### src/rtl/pal_timing_pkg.sv
// Shared constants and types for the PAL 625-line interlaced raster timing source.
// Half-line indices run 0..1249 across a frame; line numbers run 1..625.
package pal_timing_pkg;

   localparam int unsigned DEFAULT_LINE_CLOCKS  = 4540;
   localparam int unsigned DEFAULT_HSYNC_CLOCKS = 333;
   localparam int unsigned DEFAULT_EQ_CLOCKS    = 167;
   localparam int unsigned DEFAULT_BROAD_CLOCKS = 1937;
   localparam int unsigned DEFAULT_BURST_START  = 397;
   localparam int unsigned DEFAULT_BURST_CLOCKS = 160;
   localparam int unsigned DEFAULT_ACTIVE_START = 745;
   localparam int unsigned DEFAULT_ACTIVE_END   = 4423;

   // Half-line boundaries: broad 0..4, post-eq 5..9, pre-eq 620..624,
   // broad 625..629, post-eq 630..634, pre-eq 1245..1249.
   localparam logic [10:0] HALF_LINES  = 11'd1250;
   localparam logic [10:0] H_POST_EQ_1 = 11'd5;
   localparam logic [10:0] H_NORMAL_1  = 11'd10;
   localparam logic [10:0] H_PRE_EQ_1  = 11'd620;
   localparam logic [10:0] H_BROAD_2   = 11'd625;
   localparam logic [10:0] H_POST_EQ_2 = 11'd630;
   localparam logic [10:0] H_NORMAL_2  = 11'd635;
   localparam logic [10:0] H_PRE_EQ_2  = 11'd1245;

   localparam logic [9:0] BURST_FIRST_1  = 10'd6;
   localparam logic [9:0] BURST_LAST_1   = 10'd310;
   localparam logic [9:0] BURST_FIRST_2  = 10'd319;
   localparam logic [9:0] BURST_LAST_2   = 10'd622;
   localparam logic [9:0] ACTIVE_FIRST_1 = 10'd23;
   localparam logic [9:0] ACTIVE_LAST_1  = 10'd310;
   localparam logic [9:0] ACTIVE_FIRST_2 = 10'd336;
   localparam logic [9:0] ACTIVE_LAST_2  = 10'd622;

   typedef enum logic [1:0] {
      NORMAL  = 2'd0,
      PRE_EQ  = 2'd1,
      BROAD   = 2'd2,
      POST_EQ = 2'd3
   } halfLineClass_t;

endpackage

### src/rtl/pal_halfline_classifier.sv
// Combinational decode of a half-line index into its sync class and
// whether its frame line carries colour burst and active video.
module pal_halfline_classifier
   import pal_timing_pkg::*;
(
   input  logic [10:0]    halfLine,
   output halfLineClass_t lineClass,
   output logic           burstLine,
   output logic           activeLine
);

   logic [9:0] lineNum;

   always_comb begin
      lineNum   = halfLine[10:1] + 10'd1;
      lineClass = NORMAL;
      if ((halfLine >= H_PRE_EQ_1 && halfLine < H_BROAD_2) || halfLine >= H_PRE_EQ_2)
         lineClass = PRE_EQ;
      else if (halfLine < H_POST_EQ_1 || (halfLine >= H_BROAD_2 && halfLine < H_POST_EQ_2))
         lineClass = BROAD;
      else if (halfLine < H_NORMAL_1 || (halfLine >= H_POST_EQ_2 && halfLine < H_NORMAL_2))
         lineClass = POST_EQ;

      burstLine  = (lineNum >= BURST_FIRST_1 && lineNum <= BURST_LAST_1) ||
                   (lineNum >= BURST_FIRST_2 && lineNum <= BURST_LAST_2);
      activeLine = (lineNum >= ACTIVE_FIRST_1 && lineNum <= ACTIVE_LAST_1) ||
                   (lineNum >= ACTIVE_FIRST_2 && lineNum <= ACTIVE_LAST_2);
   end

endmodule

### src/rtl/pal_timing_generator.sv
// Free-running PAL interlaced raster timing source clocked at 16 x fsc.
// All outputs are registered together, one clock behind the counter state.
module pal_timing_generator
   import pal_timing_pkg::*;
#(
   parameter int unsigned LINE_CLOCKS  = DEFAULT_LINE_CLOCKS,
   parameter int unsigned HSYNC_CLOCKS = DEFAULT_HSYNC_CLOCKS,
   parameter int unsigned EQ_CLOCKS    = DEFAULT_EQ_CLOCKS,
   parameter int unsigned BROAD_CLOCKS = DEFAULT_BROAD_CLOCKS,
   parameter int unsigned BURST_START  = DEFAULT_BURST_START,
   parameter int unsigned BURST_CLOCKS = DEFAULT_BURST_CLOCKS,
   parameter int unsigned ACTIVE_START = DEFAULT_ACTIVE_START,
   parameter int unsigned ACTIVE_END   = DEFAULT_ACTIVE_END
)(
   input  logic        phaseClock,
   input  logic        resetN,
   output logic [3:0]  subcarrierPhase,
   output logic        blank,
   output logic        sync,
   output logic        burst,
   output logic        oddFrame,
   output logic        oddLine,
   output logic [9:0]  lineNumber,
   output logic [12:0] hPos
);

   localparam logic [12:0] LINE_LAST   = 13'(LINE_CLOCKS - 1);
   localparam logic [12:0] HALF_CLOCKS = 13'(LINE_CLOCKS / 2);
   localparam logic [12:0] HSYNC_W     = 13'(HSYNC_CLOCKS);
   localparam logic [12:0] EQ_W        = 13'(EQ_CLOCKS);
   localparam logic [12:0] BROAD_W     = 13'(BROAD_CLOCKS);
   localparam logic [12:0] BURST_FROM  = 13'(BURST_START);
   localparam logic [12:0] BURST_TO    = 13'(BURST_START + BURST_CLOCKS);
   localparam logic [12:0] ACTIVE_FROM = 13'(ACTIVE_START);
   localparam logic [12:0] ACTIVE_TO   = 13'(ACTIVE_END);
   localparam logic [10:0] H_LAST      = HALF_LINES - 11'd1;

   logic [12:0]    hCount, hCountNext;
   logic [10:0]    halfLine, halfLineNext;
   logic [1:0]     fieldCount, fieldCountNext;
   logic [3:0]     phase;
   logic [12:0]    halfPos;
   logic           syncNow, burstNow, blankNow;
   halfLineClass_t lineClass;
   logic           burstLine, activeLine;

   pal_halfline_classifier classifier (
      .halfLine   (halfLine),
      .lineClass  (lineClass),
      .burstLine  (burstLine),
      .activeLine (activeLine)
   );

   // The half-line index advances as hCount enters either half of a line.
   always_comb begin
      hCountNext     = (hCount == LINE_LAST) ? 13'd0 : hCount + 13'd1;
      halfLineNext   = halfLine;
      fieldCountNext = fieldCount;
      if (hCountNext == 13'd0 || hCountNext == HALF_CLOCKS) begin
         halfLineNext = (halfLine == H_LAST) ? 11'd0 : halfLine + 11'd1;
         if (halfLineNext == 11'd0 || halfLineNext == H_BROAD_2)
            fieldCountNext = fieldCount + 2'd1;
      end
   end

   always_comb begin
      halfPos = (hCount >= HALF_CLOCKS) ? hCount - HALF_CLOCKS : hCount;
      case (lineClass)
         PRE_EQ, POST_EQ: syncNow = halfPos < EQ_W;
         BROAD:           syncNow = halfPos < BROAD_W;
         default:         syncNow = !halfLine[0] && halfPos < HSYNC_W;
      endcase
      burstNow = burstLine && hCount >= BURST_FROM && hCount < BURST_TO;
      blankNow = !(activeLine && hCount >= ACTIVE_FROM && hCount < ACTIVE_TO);
   end

   // NOTE: counters and output registers share one reset so a mid-frame reset
   // drops every output at once and timing restarts cleanly at half-line 0.
   always_ff @(posedge phaseClock or negedge resetN) begin
      if (!resetN) begin
         hCount          <= '0;
         halfLine        <= '0;
         fieldCount      <= '0;
         phase           <= '0;
         subcarrierPhase <= '0;
         blank           <= 1'b1;
         sync            <= 1'b0;
         burst           <= 1'b0;
         oddFrame        <= 1'b1;
         oddLine         <= 1'b1;
         lineNumber      <= 10'd1;
         hPos            <= '0;
      end else begin
         hCount          <= hCountNext;
         halfLine        <= halfLineNext;
         fieldCount      <= fieldCountNext;
         phase           <= phase + 4'd1;
         subcarrierPhase <= phase;
         blank           <= blankNow;
         sync            <= syncNow;
         burst           <= burstNow;
         oddFrame        <= ~fieldCount[1];
         oddLine         <= ~halfLine[2];
         lineNumber      <= halfLine[10:1] + 10'd1;
         hPos            <= hCount;
      end
   end

endmodule
### config.mk
export PLATFORM = ihp-sg13g2
export DESIGN_NAME = pal_timing_generator
export DESIGN_NICKNAME = d
export VERILOG_FILES = /design/src/rtl/pal_timing_pkg.sv /design/src/rtl/pal_halfline_classifier.sv /design/src/rtl/pal_timing_generator.sv
export SDC_FILE = /design/constraint.sdc
export NUM_CORES = 1
export LEC_CHECK = 0
export ABC_AREA = 1
export BUFFER_PORTS_ARGS = -buffer_cell sg13g2_buf_2
export CAP_MARGIN = 20
export CORE_MARGIN = 30
export CORE_UTILIZATION = 45
export CTS_CLUSTER_DIAMETER = 60
export DETAILED_ROUTE_END_ITERATION = 16
export PLACE_DENSITY = 0.67
export SLEW_MARGIN = 0
export SYNTH_ARGS = -nofsm -noshare
export SYNTH_HDL_FRONTEND = slang
export SYNTH_HIERARCHICAL = 1
export SYNTH_SLANG_ARGS = --single-unit
### constraint.sdc
create_clock -name phaseClock -period 1.6 [get_ports phaseClock]
set_input_delay 0.08 -clock phaseClock [delete_from_list [all_inputs] [get_ports phaseClock]]
set_output_delay 0.08 -clock phaseClock [all_outputs]
set_load 0.005 [all_outputs]
==> results of run 1 <==
==> cells in the mapped netlist (all sizes together) (6+ instances only) <==
cell type,number
o21ai,27
nand4,6
nor2b,11
dfrbpq,62
nand2,119
nor2,56
inv,67
nor3,24
a21oi,29
xnor2,21
nand2b,7
nand3,30
==> area by class of cell <==
| class | instances | area share [%] |
|---|---|---|
| Clock inverter | 2 | 0.129 |
| Sequential cell | 62 | 36.1 |
| Multi-Input combinational cell | 346 | 37.8 |
| Timing Repair Buffer | 159 | 15.9 |
| Clock buffer | 29 | 5.66 |
| Inverter | 67 | 4.37 |
==> power by group through the flow <==
stage / Combinational (W) / Clock [W] / Sequential, W
2_1_floorplan: 0.0000000440 / 0 / 0.00210
3_3_place_gp: 0.0000266 / 0 / 0.00209
3_5_place_dp: 0.0000273 / 0 / 0.00209
4_1_cts: 0.0000288 / 0.00133 / 0.00207
5_1_grt: 0.0000314 / 0.00140 / 0.00207
6_report: 0.0000279 / 0.00130 / 0.00207
==> through the flow <==
stage	worst slack, ns	power (W)	cells
after floorplan	-0.0320	0.00210	479
after global placement	-0.00223	0.00212	616
after detailed placement	-0.0647	0.00212	616
after CTS	-0.0549	0.00343	654
after global routing	-0.283	0.00350	665
final	-0.0981	0.00340	665
==> worst max-delay path by stage <==
stage | start | to | slack, ns
final | hCount[1] | halfLine[2] | -0.1
after CTS | hCount[3] | halfLine[0] | -0.05
after floorplan | hCount[1] | halfLine[9] | -0.03
after global routing | hCount[1] | halfLine[7] | -0.28
after global placement | hCount[1] | halfLine[0] | -0.002
after detailed placement | hCount[1] | halfLine[0] | -0.06
==> what timing repair did <==
action	4_1_cts	5_1_grt
endpoints found under the hold margin	3	0
hold buffers	1	0
endpoints found under the setup margin	11	16
setup buffers	6	14
pin swaps	9	26
gates resized for setup	4	46
==> critical path: cells and delay by family (launching register included) <==
family,cells,cell delay [ns]
AND/OR/NAND/NOR,12,1.12
AO/OA/AOI/OAI,1,0.05
buffers and inverters,2,0.20
flip-flops,1,0.18
==> cells by family (layout without fill, tap and decap cells) <==
| logic type | after synthesis | in the layout | share of synthesized area, % |
|---|---|---|---|
| xor+xnor | 24 | 24 | 5.31 |
| simple gates | 261 | 261 | 33.4 |
| buf+inv | 71 | 257 | 6.28 |
| compound gates | 61 | 61 | 8.71 |
| flops | 62 | 62 | 46.3 |
==> sequential cells by signal (all words and copies together), names as in the netlist <==
| name | count |
|---|---|
| hCount | 13 |
| hPos | 13 |
| halfLine | 11 |
| lineNumber | 10 |
| phase | 4 |
| subcarrierPhase | 4 |
| fieldCount | 2 |
| blank | 1 |
| burst | 1 |
| oddFrame | 1 |
| oddLine | 1 |
| sync | 1 |
==> routing by layer <==
layer	vias to the layer above	track usage, %
Metal5	-	0
Metal2	1613	13.5
Metal1	1947	-
Metal3	119	8.92
Metal4	5	0.0932
==> metrics.txt, run 1 <==
#FFs+latches synth 62; top-level port count 34; DR vias/cell about 5.5; Clock Latency Late Sink between 0.3 and 0.4 ns; initial antenna violation count 0; Die Wd 181 um; synthesis-to-layout area growth 29.0%; effective utilization at floorplan 46.5%; Slew Viols, Final 0; Synth Flop Type dfrbpq_1; first-pass GRT wire length 21200 um; antenna cells 0; Critical Path AT 1.90 ns; routed len/inst 20.5 um; Num CTS Buffers 17; Seq. cell area 0.00306 mm^2; Final TNS setup -1.08 ns; reg-to-reg slack, setup -0.1 ns; most frequent cells in the layout buf_1, nand2_1, inv_1; Tap Count 0; Slowest cell on crit path dfrbpq_2; Die H about 180 um; vias in the first global route 3549; FP Rows 31; max-fanout violation count 1; RSZ-0062 raised after global routing yes; post-synthesis sequential area ratio 46.3%; kind of critical path register to register; share of the synthesized area in the top cell type 46.3%; fmax just under 600 MHz; clock slew at reported path FFs 0.03 ns; hold_ws 0.222 ns; cell area after layout roughly 0.0085 mm^2; Max-Cap Viols 0; final net count 655; endpoints failing setup 13; Mapped Cells about 480; crit share post-route 106%; # DRC 0; crit end category register; Final Util between 50% and 60%; worst-case reg-to-reg path depth 15; largest cells by area after synthesis dfrbpq_1, nand2_1, nor2_1, inv_1, xnor2_1; synthesized area per cell 13.7 um^2; placed cell areas 0.00764 mm^2; Metal4 wire length 577 um; total grt overflow 0; pin count of the biggest net entering global routing 17; WL Metal3 5890 um; Hold Path Depth 0; final critical-path setup slack -0.0981 ns; Internal Pwr Total just under 0.003 W; Multi-input gate area around 0.0032 mm^2; top cell type by total area after synthesis dfrbpq_1; hold crit path type register to register; syn_nets approximately 480; most common cell after layout, fill and taps aside buf_1; routability cong. roughly 0.5; share of cells above drive strength 1 19.7%; Routed Metal2 length 7110 um; Worst path max stage delay between 0.15 and 0.2 ns; Hold Crit Start phase[3]; sw frac 14.1%; Post-Route WL 13600 um; Reg-to-Reg Start hCount[1]; core box area 0.0141 mm^2; crit path cell chain nand3_1 > nor2_2 > nand2_2 > nor2_2 > nand3_1 > nor2_2 > nand2_2 > nor2_2 > nor2_2 > nor3_2 > nand3b_1 > buf_4 > buf_8 > nand2_2 > o21ai_1; Post-Syn Area 0.00656 mm^2; via count 3684; reg2reg end halfLine[2]; min Tclk post-route approximately 1.7 ns; PD cells 402 mW/mm^2; IO Port Bufs 33; Pleak ~400 nW; Syn. warnings 4; status finished with violations; sequential fraction of design power 61.0%; fill count 781; DRT Pass-1 Iters 4; H-tree levels 4; First DRT Iteration DRCs 239; Clock Power Share 38.2%; failing checks fanout limit, setup timing; Hold Path End subcarrierPhase[3]; Max-slew headroom 90.9%; worst-case clock skew 0.00603 ns; total track usage 5.51%; post-synth cell types 27; Top Layer Used Metal5; Logic pwr share less than 1%; Crit path top cell by count nor2_2; Sink Count 62; CTS max path bufs 2; Slew @ Worst Pin ~0.23 ns; Critical Path Start Type register; remaining antenna violation count 0; Sw Pwr 0.000479 W; Crit Path Max Fanout 6; Clock Tree Root buf_4; Req. time, crit path 1.80 ns; Die ar. approximately 0.033 mm^2; CTS tree done; final hold vios 0; VDD IR max 5720 uV; HPWL Detailed a little over 10000 um
No activity file was read; power rests on OpenSTA's default activity.
==> inputs of run 2 (changes only) <==
SYNTH_HIERARCHICAL = unset   (was 1)
==> metrics.txt, run 2 <==
syn_nets 447 (-7.1%); Num CTS Buffers 17 (unchanged); Clock Tree Root buf_4; top cell type by total area after synthesis dfrbpq_1; post-synthesis sequential area ratio 48.4% (+2.1 points); Slew @ Worst Pin 0.264 ns (+0.0370 ns); Slew Viols, Final 0 (unchanged); final hold vios 0 (unchanged); vias in the first global route 3165 (-11%); VDD IR max 12600 uV (+120%); kind of critical path register to register; top-level port count 34 (unchanged); Clock Power Share 35.8% (-2.4 points); fmax 611 MHz (+3.8%); Critical Path Start Type register; pin count of the biggest net entering global routing 17 (unchanged); #FFs+latches synth 62 (unchanged); RSZ-0062 raised after global routing yes; via count 3164 (-14%); Clock Latency Late Sink 0.33 ns (about the same); post-synth cell types 28 (+3.7%); Sink Count 62 (unchanged); Synth Flop Type dfrbpq_1; total track usage 5.19% (-0.32 points); synthesis-to-layout area growth 21.0%; most frequent cells in the layout nand2_1, inv_1, buf_1; IO Port Bufs 33 (unchanged); sw frac 13.3% (-0.75 points); DRT Pass-1 Iters 4 (unchanged); crit share post-route 102% (-3.8 points); Logic pwr share 0.8% (about the same); Die ar. 0.0317 mm^2 (-2.9%); share of cells above drive strength 1 18.9% (-0.83 points); Tap Count 0 (unchanged); failing checks fanout limit, setup timing; routed len/inst 21.0 um (+2.4%); final net count 569 (-13%); largest cells by area after synthesis dfrbpq_1, nand2_1, inv_1, nand3_1, nor2_1; Seq. cell area 0.00305 mm^2 (-0.30%); Critical Path AT 1.85 ns (-0.05 ns); Largest regs hCount: 13 flops, hPos: 13 flops, halfLine: 11 flops; CTS max path bufs 2 (unchanged); Req. time, crit path 1.81 ns (about the same); Post-Route WL 11900 um (-13%); H-tree levels 4 (unchanged); Final Total Pwr 0.00327 W (-3.8%); worst-case clock skew 0.00520 ns (-0.000835 ns); Multi-input gate area 0.00282 mm^2 (-12%); Post-Syn Area 0.00627 mm^2 (-4.4%); GR peak layer Metal2; core box area 0.0138 mm^2 (-2.4%); endpoints failing setup 4 (-9); CTS tree done; Mapped Cells 445 (-7.1%); Metal2 Resource Use GR 12.4% (-1.1 points); Internal Pwr Total 0.00284 W (-2.9%); final critical-path setup slack -0.0365 ns (+0.0616 ns); First DRT Iteration DRCs 168 (-30%); synth cell count leaders nand2_1, inv_1, dfrbpq_1; fill count 823 (+5.4%); PD cells 431 mW/mm^2 (+7.3%); max-fanout violation count 1 (unchanged); Die H 178 um (-1.5%); Max-slew headroom 89.5% (-1.5 points); clock slew at reported path FFs 0.03 ns (about the same); crit end category register; most used standard cell by instance count after synthesis nand2_1; HPWL Detailed 9380 um (-9.6%); Sw Pwr 0.000436 W (-8.9%); status finished with violations; first-pass GRT wire length 18900 um (-11%); initial antenna violation count 0 (unchanged); share of the synthesized area in the top cell type 48.4% (+2.1 points); Max-Cap Viols 0 (unchanged); min Tclk post-route 1.64 ns (-0.0616 ns); total grt overflow 0 (unchanged); synthesized area per cell 14.1 um^2 (+2.9%); # DRC 0 (unchanged); DR vias/cell 5.58 (+0.73%); placed cell areas 0.00689 mm^2 (-9.9%); Crit Path Max Fanout 4 (-2); cell area after layout 0.00759 mm^2 (-10%); FP Rows 31 (unchanged); Metal3 usage 8.73% (-0.19 points); effective utilization at floorplan 45.5% (-0.96 points); Metal4 usage 0% (-0.093 points); most common cell after layout, fill and taps aside nand2_1; remaining antenna violation count 0 (unchanged); routability cong. 0.477 (-2.5%); hold crit path type register to register; sequential fraction of design power 63.4% (+2.4 points); Die Wd 178 um (-1.5%); Syn. warnings 1 (-3); antenna cells 0 (unchanged); Pleak 418 nW (+4.9%)
run 2: area by class of cell:
type | instances | area share [%]
inverters | 68 | 5.00
clock inverters | 2 | 0.143
multi-input cells | 308 | 37.1
repair buffers | 110 | 12.5
flip-flops and latches | 62 | 40.1
clock buffers | 17 | 5.16
run 2: critical path, cell delays in order (launching register included):
cell and delay, ns:
dfrbpq_1 0.20, nand2_2 0.06, nor2_2 0.08, inv_2 0.05, nor2_2 0.07, nand2_2 0.09
nor2_2 0.08, nand3_1 0.09, nor2b_2 0.10, inv_2 0.05, nand2b_1 0.05, nand3_1 0.07
nand2b_1 0.11, nor2_2 0.13, buf_2 0.13, nand2_2 0.06, nand2_1 0.04, nand2_1 0.05
run 2: power by group through the flow:
| stage | clock, W | combinational (W) | sequential, W |
|---|---|---|---|
| after floorplan | 0 | 0.0000000413 | 0.00209 |
| after detailed placement | 0 | 0.0000272 | 0.00209 |
| after global placement | 0 | 0.0000268 | 0.00209 |
| after global routing | 0.00127 | 0.0000311 | 0.00207 |
| after CTS | 0.00120 | 0.0000286 | 0.00207 |
| final | 0.00117 | 0.0000276 | 0.00207 |
run 2: repair_timing:
item                                    4_1_cts  5_1_grt
endpoints found under the setup margin       11       16
setup buffers                                 2       17
pin swaps                                     0       19
endpoints found under the hold margin         1        0
resized for setup                             4       30
hold buffers                                  1        0
run 2: final timing paths:
check,startpoint,end,slack [ns],cells past startpoint
min in group asynchronous,resetN,halfLine[8],0.31,2
setup / recovery,hCount[4],fieldCount[0],-0.04,17
hold / removal,phase[3],subcarrierPhase[3],0.22,0
hold reg to reg,phase[3],subcarrierPhase[3],0.22,0
max in group asynchronous,resetN,subcarrierPhase[3],0.84,4
setup reg to reg,hCount[4],fieldCount[0],-0.04,17
run 2: routing by layer:
| metal | part of all wire, % | wire (um) |
|---|---|---|
| Metal2 | 51 | 6030 |
| Metal3 | 46 | 5510 |
| Metal4 | 3.0 | 362 |
| Metal5 | 0.11 | 13 |
run 2: cells by family (layout without fill, tap and decap cells):
logic type	count (synthesis)	in the layout	share of synthesized area, %
and+or+nand+nor	239	239	32.2
buffers and inverters	75	197	7.75
DFF	62	62	48.4
AOI/OAI and AO/OA	51	51	7.49
xor gates and xnor gates	18	18	4.17
run 2: per-stage QoR:
stage	utilization [%]	std cells	setup WS [ns]	hold WS, ns	setup TNS [ns]
floorplan	-	445	0.0437	0.177	0
global placement	50.0	528	0.0262	0.208	0
detailed placement	50.0	528	-0.0248	0.212	-0.134
CTS	53.2	550	0.00141	0.215	0
global route	55.1	567	-0.166	0.221	-1.55
finish	55.1	567	-0.0365	0.220	-0.0812
==> inputs of run 3 (changes only) <==
REMOVE_ABC_BUFFERS = 1   (was unset)
==> metrics.txt, run 3 (synthesis gave the netlist of run 2 again) <==
status finished with violations; failing checks fanout limit; Largest regs hCount: 13 flops, hPos: 13 flops, halfLine: 11 flops; HPWL Detailed 9580 um (+2.1%); top-level port count 34 (unchanged); initial antenna violation count 0 (unchanged); CP Buf/Inv Count 4 (+1); total track usage 5.37% (+0.18 points); H-tree levels 4 (unchanged); first-pass GRT wire length 19500 um (+3.0%); worst-case clock skew 0.0128 ns (+0.00765 ns); Clock Power Share 35.8% (about the same); Sw Pwr 0.000441 W (+1.0%); Final TNS setup 0 ns (+0.0812 ns); Slew Viols, Final 0 (unchanged); Internal Pwr Total 0.00284 W (about the same); fmax 628 MHz (+2.8%); Die ar. 0.0317 mm^2 (unchanged); # DRC 0 (unchanged); routed len/inst 21.3 um (+1.6%); kind of critical path register to register; Routed Metal2 length 6270 um (+3.9%); min Tclk post-route 1.59 ns (-0.0449 ns); Post-Route WL 12100 um (+1.6%); via count 3198 (+1.1%); most frequent cells in the layout nand2_1, buf_1, inv_1; Sink Count 62 (unchanged); crit share post-route 99.5% (-2.8 points); Metal2 Resource Use GR 13.4% (+0.95 points); Worst path max stage delay 0.19 ns (about the same); antenna cells 0 (unchanged); IO Port Bufs 33 (unchanged); pin count of the biggest net entering global routing 17 (unchanged); Tap Count 0 (unchanged); Num CTS Buffers 17 (unchanged); PD cells 433 mW/mm^2 (+0.48%); sw frac 13.4% (+0.11 points); CTS max path bufs 2 (unchanged); synthesis-to-layout area growth 20.7%; Reg-to-Reg Start hCount[4]; core box area 0.0138 mm^2 (unchanged); Pleak 425 nW (+1.7%); CTS tree done; Max-slew headroom 89.7% (+0.26 points); crit path cell chain buf_1 > inv_1 > nor3_1 > nand2_1 > inv_1 > nor2_1 > a22oi_1 > nand3_1 > nand2b_1 > nor2_2 > buf_2 > nand2_2 > nand2_1 > nand2_1; VDD IR max 6010 uV (-52%); worst-case reg-to-reg path depth 14 (-3); Slowest cell on crit path dfrbpq_1; Metal4 wire length 328 um (-9.4%); Cells after DPL 531 (+0.57%); sequential fraction of design power 63.2% (-0.2 points); GR peak layer Metal2; Clock Tree Root buf_4; Req. time, crit path 1.82 ns (about the same); max-fanout violation count 1 (unchanged); First DRT Iteration DRCs 133 (-21%); crit path from hCount[4]; most common cell after layout, fill and taps aside nand2_1; Critical Path AT 1.81 ns (-0.04 ns); DR vias/cell 5.64 (+1.1%); final net count 569 (unchanged); Die Wd 178 um (unchanged); hold crit path type register to register; Crit path top cell by count nand2_1; Die H 178 um (unchanged); final hold vios 0 (unchanged); Top delay family on crit path simple AND/OR/NAND/NOR gates; total grt overflow 0 (unchanged); DRT Pass-1 Iters 4 (unchanged); Metal4 usage 0.0142% (+0.014 points); Hold Crit Start phase[3]; routability cong. 0.476 (-0.25%); clock slew at reported path FFs 0.03 ns (about the same); vias in the first global route 3212 (+1.5%); Max-Cap Viols 0 (unchanged); effective utilization at floorplan 45.5% (unchanged); non-filler cells, final 567 (unchanged); Worst path depth 14 (-3); Clock Latency Late Sink 0.34 ns (about the same); Hold Path Depth 0 (unchanged); Slew @ Worst Pin 0.258 ns (-0.00664 ns); RSZ-0062 raised after global routing yes; endpoints failing setup 0 (-4); crit end category register; Critical Path Start Type register; FP Rows 31 (unchanged); share of cells above drive strength 1 18.9% (unchanged); Metal3 usage 8.62% (-0.11 points); WL Metal3 5500 um (about the same); Logic pwr share 0.9% (about the same); remaining antenna violation count 0 (unchanged); Crit Path Max Fanout 4 (unchanged)
[run 3: worst paths after layout]
| check | slack (ns) | to |
|---|---|---|
| worst max-delay path | 0.008 | fieldCount[1] |
| worst min-delay path | 0.22 | subcarrierPhase[3] |
| worst max register to register | 0.008 | fieldCount[1] |
| worst min register to register | 0.22 | subcarrierPhase[3] |
| max in group asynchronous | 0.78 | burst |
| min in group asynchronous | 0.36 | hCount[12] |
[run 3: power by group through the flow]
stage	clock network [W]	registers, W	logic [W]
finish	0.00118	0.00207	0.0000296
global route	0.00128	0.00207	0.0000331
CTS	0.00121	0.00207	0.0000308
detailed placement	0	0.00209	0.0000290
global placement	0	0.00209	0.0000289
floorplan	0	0.00209	0.0000000383
[run 3: repair_timing]
action / 4_1_cts / 5_1_grt
setup buffers: 0 / 16
hold endpoints to repair: 2 / 0
endpoints found under the setup margin: 12 / 16
pin swaps: 0 / 13
hold buffers: 1 / 0
resized for setup: 2 / 34
[run 3: per-stage QoR]
stage          total power [W]  setup slack, ns  area, um^2  hold slack, ns  utilization (%)
4_1_cts                0.00331          -0.0186        7340           0.224             53.3
6_report               0.00328          0.00833        7570           0.221             54.9
2_1_floorplan          0.00209          -0.0480        6160           0.177                -
3_5_place_dp           0.00212          -0.0359        6910           0.210             50.2
5_1_grt                0.00339           -0.122        7570           0.230             54.9
3_3_place_gp           0.00212           0.0102        6910           0.210             50.2
[run 3: worst register-to-register path: stages, from the launching register on]
cell and delay [ns]:
dfrbpq_1 0.19, buf_1 0.13, inv_1 0.10, nor3_1 0.12, nand2_1 0.08, inv_1 0.07, nor2_1 0.06, a22oi_1 0.11
nand3_1 0.11, nand2b_1 0.11, nor2_2 0.14, buf_2 0.13, nand2_2 0.06, nand2_1 0.04, nand2_1 0.04
[run 3: area by class of cell]
class / count / area (um^2)
fillers: 800 / 6210
repair buffers: 110 / 929
flip-flops and latches: 62 / 3050
multi-input cells: 308 / 2810
inverters: 68 / 383
clock inverters: 2 / 10.9
clock buffers: 17 / 392
[run 3: metal layers]
metal	up-vias	part of all wire [%]
Metal5	-	0
Metal4	0	2.7
Metal3	65	45
Metal2	1413	52
Metal1	1720	-
